[src/rtl/pwm_pkg.sv]
// Shared definitions for the PWM link: default sizing and the decoder FSM state encoding.
package pwm_pkg;

  localparam int PWM_CNT_W    = 10;
  localparam int PWM_PERIOD   = 2 ** PWM_CNT_W;
  localparam int PWM_SYNC_STG = 2;
  localparam int PWM_TIMEOUT  = 4096;

  typedef enum logic [1:0] {
    WAIT_RISE = 2'd0,
    MEAS_HI   = 2'd1,
    MEAS_LO   = 2'd2
  } pwm_state_t;

endpackage

[src/rtl/sync_edge.sv]
// Multi-flop synchronizer for an asynchronous level, followed by one edge-detect flop.
module sync_edge #(
  parameter int SYNC_STG = 2
) (
  input  logic clk,
  input  logic rst_n,
  input  logic din,
  output logic lvl,
  output logic rise,
  output logic fall
);

  logic [SYNC_STG-1:0] sync_reg;
  logic                prev_reg;
  logic [SYNC_STG:0]   fill_reg;
  logic                armed;

  always_ff @(posedge clk or negedge rst_n) begin
    if (!rst_n) begin
      sync_reg <= '0;
      prev_reg <= 1'b0;
      fill_reg <= '0;
    end else begin
      sync_reg <= {sync_reg[SYNC_STG-2:0], din};
      prev_reg <= sync_reg[SYNC_STG-1];
      fill_reg <= {fill_reg[SYNC_STG-1:0], 1'b1};
    end
  end

  // Edges are only trusted once the whole chain holds real samples, so a line
  // that is already high when reset releases does not look like a rising edge.
  assign armed = &fill_reg;
  assign lvl   = sync_reg[SYNC_STG-1];
  assign rise  = armed & lvl & ~prev_reg;
  assign fall  = armed & ~lvl & prev_reg;

endmodule

[src/rtl/pwm_meas.sv]
// PWM capture/decoder: measures high time and rise-to-rise period of a synchronized PWM
// input and reports the duty code, period, framing error and loss of signal.
module pwm_meas
  import pwm_pkg::*;
#(
  parameter int CNT_W    = PWM_CNT_W,
  parameter int SYNC_STG = PWM_SYNC_STG,
  parameter int TIMEOUT  = PWM_TIMEOUT
) (
  input  logic             clk,
  input  logic             rst_n,
  input  logic             pwm_in,
  output logic [CNT_W-1:0] duty,
  output logic [CNT_W:0]   period,
  output logic             duty_vld,
  output logic             period_err,
  output logic             sig_lost
);

  localparam int                PERIOD   = 2 ** CNT_W;
  localparam int                TMO_W    = $clog2(TIMEOUT + 1);
  localparam logic [CNT_W:0]    PERIOD_C = (CNT_W + 1)'(PERIOD);
  localparam logic [TMO_W-1:0]  TMO_C    = TMO_W'(TIMEOUT);

  logic lvl, rise, fall;

  sync_edge #(.SYNC_STG(SYNC_STG)) u_sync_edge (
    .clk  (clk),
    .rst_n(rst_n),
    .din  (pwm_in),
    .lvl  (lvl),
    .rise (rise),
    .fall (fall)
  );

  pwm_state_t       state_reg;
  logic [CNT_W:0]   hi_cnt_reg, per_cnt_reg;
  logic [TMO_W-1:0] tmo_cnt_reg;
  logic [CNT_W-1:0] duty_reg;
  logic [CNT_W:0]   period_reg;
  logic             duty_vld_reg, period_err_reg, sig_lost_reg;

  logic [CNT_W:0]   hi_inc, per_inc, hi_m1;
  logic [TMO_W-1:0] tmo_inc;
  logic [CNT_W-1:0] duty_sat;

  assign hi_inc   = (&hi_cnt_reg)  ? hi_cnt_reg  : hi_cnt_reg + 1'b1;
  assign per_inc  = (&per_cnt_reg) ? per_cnt_reg : per_cnt_reg + 1'b1;
  assign tmo_inc  = (&tmo_cnt_reg) ? tmo_cnt_reg : tmo_cnt_reg + 1'b1;
  assign hi_m1    = hi_cnt_reg - 1'b1;
  assign duty_sat = hi_m1[CNT_W] ? '1 : hi_m1[CNT_W-1:0];

  always_ff @(posedge clk or negedge rst_n) begin
    if (!rst_n) begin
      state_reg      <= WAIT_RISE;
      hi_cnt_reg     <= '0;
      per_cnt_reg    <= '0;
      tmo_cnt_reg    <= '0;
      duty_reg       <= '0;
      period_reg     <= '0;
      duty_vld_reg   <= 1'b0;
      period_err_reg <= 1'b0;
      sig_lost_reg   <= 1'b0;
    end else begin
      duty_vld_reg <= 1'b0;
      per_cnt_reg  <= per_inc;
      tmo_cnt_reg  <= tmo_inc;
      case (state_reg)
        WAIT_RISE: begin
          if (rise) begin
            hi_cnt_reg  <= 1;
            per_cnt_reg <= 1;
            state_reg   <= MEAS_HI;
          end
        end
        MEAS_HI: begin
          if (fall) begin
            state_reg <= MEAS_LO;
          end else if (hi_cnt_reg == PERIOD_C && lvl) begin
            // A full frame of high acts as a frame boundary, including for the timeout.
            duty_reg       <= '1;
            period_reg     <= PERIOD_C;
            period_err_reg <= 1'b0;
            duty_vld_reg   <= 1'b1;
            hi_cnt_reg     <= 1;
            per_cnt_reg    <= 1;
            tmo_cnt_reg    <= 1;
          end else begin
            hi_cnt_reg <= hi_inc;
          end
        end
        MEAS_LO: begin
          if (rise) begin
            duty_reg       <= duty_sat;
            period_reg     <= per_cnt_reg;
            period_err_reg <= (per_cnt_reg != PERIOD_C);
            duty_vld_reg   <= 1'b1;
            hi_cnt_reg     <= 1;
            per_cnt_reg    <= 1;
            state_reg      <= MEAS_HI;
          end
        end
        default: state_reg <= WAIT_RISE;
      endcase
      // A rise in the same cycle as the timeout wins and keeps the link alive.
      if (rise) begin
        tmo_cnt_reg  <= 1;
        sig_lost_reg <= 1'b0;
      end else if (tmo_cnt_reg >= TMO_C) begin
        sig_lost_reg <= 1'b1;
        duty_reg     <= '0;
        duty_vld_reg <= 1'b0;
        state_reg    <= WAIT_RISE;
      end
    end
  end

  assign duty       = duty_reg;
  assign period     = period_reg;
  assign duty_vld   = duty_vld_reg;
  assign period_err = period_err_reg;
  assign sig_lost   = sig_lost_reg;

endmodule

[config.mk]
export PLATFORM = asap7
export DESIGN_NAME = pwm_meas
export DESIGN_NICKNAME = d
export VERILOG_FILES = /design/src/rtl/pwm_pkg.sv /design/src/rtl/sync_edge.sv /design/src/rtl/pwm_meas.sv
export SDC_FILE = /design/constraint.sdc
export NUM_CORES = 1
export LEC_CHECK = 0
export BUFFER_PORTS_ARGS = -buffer_cell BUFx2_ASAP7_75t_R
export CORE_MARGIN = 1.5
export CORE_UTILIZATION = 40
export CORNER = TC
export CTS_CLUSTER_SIZE = 10
export DETAILED_ROUTE_END_ITERATION = 16
export GPL_TIMING_DRIVEN = 0
export HOLD_SLACK_MARGIN = 2.0
export PLACE_DENSITY = 0.57
export SETUP_SLACK_MARGIN = 40.0
export SLEW_MARGIN = 25
export SYNTH_ARGS = -nofsm -noshare
export SYNTH_HDL_FRONTEND = slang
export SYNTH_SLANG_ARGS = --single-unit
[constraint.sdc]
# times in ps, capacitances in fF
create_clock -name clk -period 560 [get_ports clk]
set_input_delay 112 -clock clk [delete_from_list [all_inputs] [get_ports clk]]
set_output_delay 112 -clock clk [all_outputs]
set_load 1 [all_outputs]
==> results of run 1 <==
-- power by group --
| part | internal (mW) | switching [mW] | total (mW) | leakage [nW] |
|---|---|---|---|---|
| logic | 0.0858 | 0.0770 | 0.163 | 33.3 |
| registers | 0.133 | 0.0279 | 0.161 | 10.3 |
| clock network | 0.0480 | 0.0484 | 0.0964 | 1.93 |
| total | 0.267 | 0.153 | 0.420 | 45.5 |
-- worst max path at each step --
stage                                      endpoint  depth (start not counted)                       from  slack (ps)
after floorplan           hi_cnt_reg[2]$_DFFE_PN0P_                          6  hi_cnt_reg[0]$_DFFE_PN0P_         256
after global placement    hi_cnt_reg[2]$_DFFE_PN0P_                          6  hi_cnt_reg[0]$_DFFE_PN0P_         240
after detailed placement  hi_cnt_reg[2]$_DFFE_PN0P_                          6  hi_cnt_reg[0]$_DFFE_PN0P_         239
after CTS                 hi_cnt_reg[2]$_DFFE_PN0P_                          6  hi_cnt_reg[0]$_DFFE_PN0P_         235
after global routing      hi_cnt_reg[9]$_DFFE_PN0P_                          7  hi_cnt_reg[2]$_DFFE_PN0P_         221
final                     hi_cnt_reg[2]$_DFFE_PN0P_                          6  hi_cnt_reg[0]$_DFFE_PN0P_         233
-- layout make-up --
class / instances / area share, %
buffer: 17 / 2.506
clock buffer: 13 / 2.388
clock inverter: 1 / 0.1418
inverter: 48 / 3.404
multi-input combinational: 217 / 38.49
sequential: 67 / 41.18
tap: 84 / 3.972
tie: 68 / 4.823
timing repair buffer: 26 / 3.097
-- cells by family after synthesis --
family | Yosys count | share of synthesized area (%)
buffers and inverters | 65 | 6.900
XOR/XNOR | 14 | 4.251
other | 1 | 0.08280
AND/OR/NAND/NOR | 124 | 22.63
flip-flops | 67 | 48.08
AO/OA/AOI/OAI | 79 | 18.05
-- through the flow --
step	area (um2)	cells	setup WS, ps	util (%)
2_1_floorplan	55.75	417	256.5	-
3_3_place_gp	60.10	527	239.7	46.29
6_report	61.67	541	232.7	47.51
3_5_place_dp	60.11	527	238.7	46.31
4_1_cts	61.67	541	234.5	47.51
5_1_grt	61.67	541	221.1	47.51
-- worst max-delay path, cell delays in order (launching register included) --
cell and delay (ps):
DFFASRHQNx1 64, BUFx6f 26, AND4x2 51, AND5x2 60
AO221x1 46, AND5x1 43, OR3x2 19
-- cells in the mapped netlist --
cell type | count | area (um2)
BUFx4f | 1 | 0.1166
INVx1 | 48 | 2.100
AND2x4 | 1 | 0.1458
OAI21x1 | 11 | 1.283
AND4x2 | 1 | 0.1166
OA21x2 | 16 | 1.633
XOR2x2 | 3 | 0.4811
DFFASRHQNx1 | 67 | 25.40
AND4x1 | 8 | 0.8165
BUFx2 | 10 | 0.7290
OA211x2 | 6 | 0.6998
OR4x1 | 9 | 0.9185
AO221x1 | 1 | 0.1458
AND5x2 | 1 | 0.2916
NAND3x1 | 1 | 0.1604
OA31x2 | 4 | 0.8748
AO21x1 | 10 | 0.8748
AO32x1 | 8 | 0.9331
NOR3x1 | 3 | 0.4811
OA222x2 | 1 | 0.1750
XNOR2x2 | 11 | 1.764
OAI22x1 | 11 | 1.604
BUFx6f | 3 | 0.4374
AND5x1 | 3 | 0.3499
AOI22x1 | 1 | 0.1458
AOI21x1 | 10 | 1.166
OR5x1 | 4 | 0.4666
NAND2x1 | 18 | 1.575
TIEHIx1 | 1 | 0.04374
OR3x2 | 1 | 0.1021
AND2x2 | 22 | 1.925
BUFx3 | 3 | 0.2624
OR2x2 | 5 | 0.4374
NOR2x1 | 10 | 0.8748
NAND2x2 | 1 | 0.1458
OR3x1 | 20 | 1.750
AND3x1 | 16 | 1.400
-- per-layer routing --
layer	vias up	share of wire, %	track usage (%)
M3	132	48	10.61
M6	0	0	0
M1	1348	-	-
M7	-	0	0
M5	0	2.7	2.319
M2	2005	44	13.55
M4	25	5.9	1.634
==> summary.txt, run 1 <==
Placed design
  – Final Wtd Congestion: 0.5336
  – Detail Placement HPWL: 661.8 um
  – I/O Buffers: 26

Worst setup path
  – Worst r2r path cells: 6
  – Worst-path fanout max: 10
  – Reg2Reg Setup Slack: 233 ps
  – Crit path DAT: 373 ps
  – Critical R2R Launch: hi_cnt_reg[0]$_DFFE_PN0P_
  – Crit Path Category: flip-flop to flip-flop
  – CP Capture Type: flip-flop
  – Data required time at the worst endpoint: 606 ps
  – CP startpoint kind: flip-flop
  – FF-to-FF End: hi_cnt_reg[2]$_DFFE_PN0P_

Timing
  – Max_slew headroom: 34.57%
  – Post-route clock skew: 3.850 ps
  – RSZ-0062 raised after global routing: false
  – Worst slew pin tran: 209.4 ps
  – Crit path time final: 327.3 ps
  – Max-slew violation count: 0
  – Hold Slack: 46.74 ps
  – Final setup vio count: 0
  – Period utilisation layout: 58.45%
  – Fin. Hold Viols: 0
  – Total negative setup slack: 0 ps
  – Fmax: 3055 MHz

Layout
  – Leading cell type in the layout, fill and taps excluded: TIEHIx1
  – Most frequent cells in the layout: TIEHIx1 (68), DFFASRHQNx1 (67), INVx1 (48), BUFx2 (37), AND2x2 (22)
  – Layout fillers: 693
  – Max reg flops: 13
  – Syn-to-layout area delta: 16.75%
  – Area of the multi-input gates: 23.74 um2
  – Register area: 25.40 um2
  – NumNets Final: 457
  – Antenna cell count: 0
  – Share of cells above drive strength 1: 28.45%

Clock tree
  – # resized after CTS: 0
  – Clock Latency Late Sink: 63 ps
  – Num CTS Buffers: 9
  – CTS Root Buffer Type: BUFx4
  – CTS tree: built
  – CTS max path bufs: 2
  – H-Tree Depth: 3
  – TritonCTS Sinks: 67
  – Worst-path clk slew: 21 ps
  – # hold bufs at CTS: 0
  – Post-CTS Setup Bufs: 0

Drt
  – Average wire per cell in the routed design: 1.710 um
  – Vias: 3510
  – Vias/cell: 6.488
  – M4 wire len: 55 um
  – Final Routed Wirelength: 925 um
  – Drt drc: 0
  – M2 WL: 403 um
  – M3 routed WL: 440 um
  – Post-route ant nets: 0
  – Pre-antenna DRT Iters: 3
  – 1st-iter DRT viols: 86

Global route
  – First-pass GRT wire length: 1546 um
  – Total GRT Usage: 5.717%
  – Vias in the first global route: 3207
  – Pin count of the biggest net entering global routing: 68
  – Grt total ovfl: 0

Logic synthesis
  – Syn_area_per_cell: 0.1509 um2
  – Sequential element share of the synthesized area: 48.08%
  – Post-synth cell types: 37
  – Post-synthesis cell count: 350
  – Yosys reg bits: 67
  – Post-synthesis cell area: 52.82 um2
  – Yosys warning count: 1

Job
  – Max_cap viols: 0

Outcome
  – Status: finished, final reports clean

Pwr
  – PwrDens: 6814 nW/um2
  – Worst VDD drop: 0.002108 V
  – Total chip power: 0.4202 mW
  – Static leakage: 45.50 nW

Floorplan
  – Die area: 210.0 um2
  – Rows: 42
  – Initial Util: 40.69%
  – Die span in x: 14.49 um
  – Area of the core: 129.8 um2
  – Die Ht: 14.49 um
  – Num ports: 27

Min path
  – Hold Startpoint: u_sync_edge.sync_reg[0]$_DFF_PN0_
  – Min-delay worst type: flip-flop to flip-flop
  – Worst Hold Depth: 1
  – Hold EP: u_sync_edge.sync_reg[1]$_DFF_PN0_
Note: power is estimated with default switching activity, not from simulation.
==> run 2, diff against run 1 <==
--- a/config.mk
+++ b/config.mk
@@ -13,7 +13,7 @@
 export DETAILED_ROUTE_END_ITERATION = 16
 export GPL_TIMING_DRIVEN = 0
 export HOLD_SLACK_MARGIN = 2.0
-export PLACE_DENSITY = 0.57
+export PLACE_DENSITY = 0.59
 export SETUP_SLACK_MARGIN = 40.0
 export SLEW_MARGIN = 25
 export SYNTH_ARGS = -nofsm -noshare
==> constraint.sdc (replaced) <==
# times in ps, capacitances in fF
create_clock -name clk -period 270 [get_ports clk]
set_input_delay 54 -clock clk [delete_from_list [all_inputs] [get_ports clk]]
set_output_delay 54 -clock clk [all_outputs]
set_load 1 [all_outputs]
==> run 2 against run 1 <==
Compared with the run above:
- the run now ends with negative setup slack unresolved
- critical endpoint is now hi_cnt_reg[9]$_DFFE_PN0P_
- clock power is 130% higher
- final cell count rose by 16%
- total power up 150%
- count of clock-buffer cells in the layout shrank 1
- non-clock buffer count grew 85
- via count up 13%
- clock skew rose by 0.054 ps
- die area did not move
- flip-flop and latch count is the same
- critical path depth grew 2
- worst setup slack lost 260 ps
- critical path type unchanged
==> summary.txt, run 2 (synthesis results as in run 1) <==
Drt
  – Drt drc: 0 (unchanged)
  – Final Routed Wirelength: 1067 um (+15%)
  – M2 WL: 441 um (+9.4%)
  – M3 routed WL: 521 um (+18%)
  – Vias: 3979 (+13%)
  – Pre-antenna DRT Iters: 4 (+1)
  – Post-route ant nets: 0 (unchanged)
  – Average wire per cell in the routed design: 1.694 um (-0.94%)
  – Vias/cell: 6.316 (-2.7%)
  – 1st-iter DRT viols: 92 (+7.0%)
  – M4 wire len: 81 um (+47%)

Clock tree
  – CTS tree: built
  – Worst-path clk slew: 23 ps (+2 ps)
  – CTS Root Buffer Type: BUFx4
  – Clock Latency Late Sink: 64 ps (about the same)
  – CTS max path bufs: 2 (unchanged)
  – TritonCTS Sinks: 67 (unchanged)
  – Num CTS Buffers: 9 (unchanged)
  – H-Tree Depth: 3 (unchanged)

Pwr
  – Total chip power: 1.033 mW (+150%)
  – Worst VDD drop: 0.004681 V (+120%)
  – PwrDens: 14330 nW/um2 (+110%)
  – Static leakage: 66.14 nW (+45%)

Global route
  – Vias in the first global route: 3507 (+9.4%)
  – Pin count of the biggest net entering global routing: 68 (unchanged)
  – Global routing usage on M2: 15.05% (+1.5 points)
  – Grt M4 use: 1.878% (+0.24 points)
  – Top Usage Layer GRT: M2
  – M3 usage: 12.06% (+1.5 points)
  – First-pass GRT wire length: 1721 um (+11%)
  – Total GRT Usage: 6.341% (+0.62 points)
  – Grt total ovfl: 0 (unchanged)

Layout
  – Leading cell type in the layout, fill and taps excluded: BUFx3
  – Antenna cell count: 0 (unchanged)
  – Final Non-Filler Cells: 630 (+16%)
  – Syn-to-layout area delta: 36.52%
  – Share of cells above drive strength 1: 42.49% (+14 points)
  – NumNets Final: 544 (+19%)
  – Most frequent cells in the layout: BUFx3 (75), TIEHIx1 (68), DFFASRHQNx1 (67), INVx1 (46), BUFx2 (31)
  – Layout fillers: 684 (-1.3%)
  – Max reg flops: 13 (unchanged)

Floorplan
  – Initial Util: 40.69% (unchanged)
  – Die Ht: 14.49 um (unchanged)
  – Num ports: 27 (unchanged)
  – Area of the core: 129.8 um2 (unchanged)
  – Die area: 210.0 um2 (unchanged)
  – Rows: 42 (unchanged)
  – Die span in x: 14.49 um (unchanged)

Timing
  – Final setup vio count: 38 (+38)
  – Worst slew pin tran: 82.95 ps (-126.4 ps)
  – Final worst-path setup slack: -23.00 ps (-255.7 ps)
  – RSZ-0062 raised after global routing: true
  – Period utilisation layout: 108.5% (+50 points)
  – Crit path time final: 293.0 ps (-34.32 ps)
  – Fin. Hold Viols: 0 (unchanged)
  – Post-route clock skew: 3.904 ps (+0.05377 ps)
  – Max-slew violation count: 0 (unchanged)
  – Total negative setup slack: -311.5 ps (-311.5 ps)
  – Fmax: 3413 MHz (+12%)
  – Max_slew headroom: 74.08% (+40 points)

Placed design
  – Detail Placement HPWL: 653.3 um (-1.3%)
  – DP Cell Count: 527 (unchanged)
  – Final Wtd Congestion: 0.5339 (about the same)
  – Place WS: -41.53 ps (-280.3 ps)
  – I/O Buffers: 26 (unchanged)

Worst setup path
  – Most used cell, CP: BUFx3
  – CP Capture Type: flip-flop
  – Worst path bufs/invs: 3 (+2)
  – Crit path DAT: 340 ps (-34 ps)
  – CP startpoint kind: flip-flop
  – Data required time at the worst endpoint: 317 ps (-289 ps)
  – Crit Path Category: flip-flop to flip-flop
  – Delay of the slowest critical-path stage: 57 ps (-6 ps)
  – Setup crit start: hi_cnt_reg[1]$_DFFE_PN0P_
  – Critical R2R Launch: hi_cnt_reg[1]$_DFFE_PN0P_
  – Largest delay share family, worst path: simple AND/OR/NAND/NOR gates
  – Worst-path fanout max: 7 (-3)
  – CP cell instances: BUFx3 -> OR4x1 -> BUFx3 -> OR3x1 -> NAND3x1 -> BUFx6f -> AO32x1 -> OA21x2
  – Slowest-stage cell, CP: DFFASRHQNx1

Outcome
  – Status: complete, but fails checks
  – Violated checks: negative setup slack

Min path
  – Min-delay worst type: primary input to asynchronous set/reset pin

Job
  – Max_cap viols: 0 (unchanged)
## run 2: report_power, final
group / internal, mW / leakage (nW) / switching [mW]
Clock: 0.110 / 2.36 / 0.113
Sequential: 0.275 / 10.3 / 0.0378
Combinational: 0.283 / 53.5 / 0.214
Total: 0.669 / 66.1 / 0.364
## run 2: worst min-delay path, cell delays in order
cell	delay (ps)
BUFx2	13
BUFx3	17
BUFx16f	22
## run 2: metal layers
metal / vias up / part of all wire [%]
M3: 191 / 49
M2: 2241 / 41
M5: 0 / 2.2
M7: - / 0
M1: 1527 / -
M4: 20 / 7.6
M6: 0 / 0
## run 2: area by class of cell
type / count / area (um2) / area share [%]
inverter: 48 / 2.143 / 2.972
buffer: 17 / 2.100 / 2.911
multi-input combinational: 219 / 24.90 / 34.53
tie: 68 / 2.974 / 4.125
tap: 84 / 2.449 / 3.397
sequential: 67 / 25.40 / 35.22
clock buffer: 12 / 1.502 / 2.082
timing repair buffer: 111 / 10.28 / 14.25
clock inverter: 4 / 0.3645 / 0.5055
## run 2: what timing repair did
item / 4_1_cts / 5_1_grt
endpoints found under the setup margin: 59 / 62
setup buffers: 44 / 33
endpoints found under the hold margin: 1 / 7
resized for setup: 32 / 11
pin swaps: 41 / 31
cloned: 4 / 0
hold buffers: 1 / 3
## run 2: final timing paths
check                      cells past startpoint                           endpoint  slack [ps]
min                                            3                  duty[5]$_DFF_PN0_          13
max in group asynchronous                      4          hi_cnt_reg[1]$_DFFE_PN0P_         193
min in group clk                               3  u_sync_edge.sync_reg[0]$_DFF_PN0_          23
max reg2reg                                    8          hi_cnt_reg[9]$_DFFE_PN0P_         -23
max                                            8          hi_cnt_reg[9]$_DFFE_PN0P_         -23
min reg2reg                                    1  u_sync_edge.sync_reg[1]$_DFF_PN0_          46
## run 2: stage by stage
step,hold slack [ps],util (%),cell area (um2)
3_5_place_dp,47.01,46.48,60.35
4_1_cts,3.994,52.35,67.96
2_1_floorplan,32.84,-,55.99
3_3_place_gp,46.72,46.47,60.33
6_report,12.55,55.55,72.11
5_1_grt,8.016,55.55,72.11
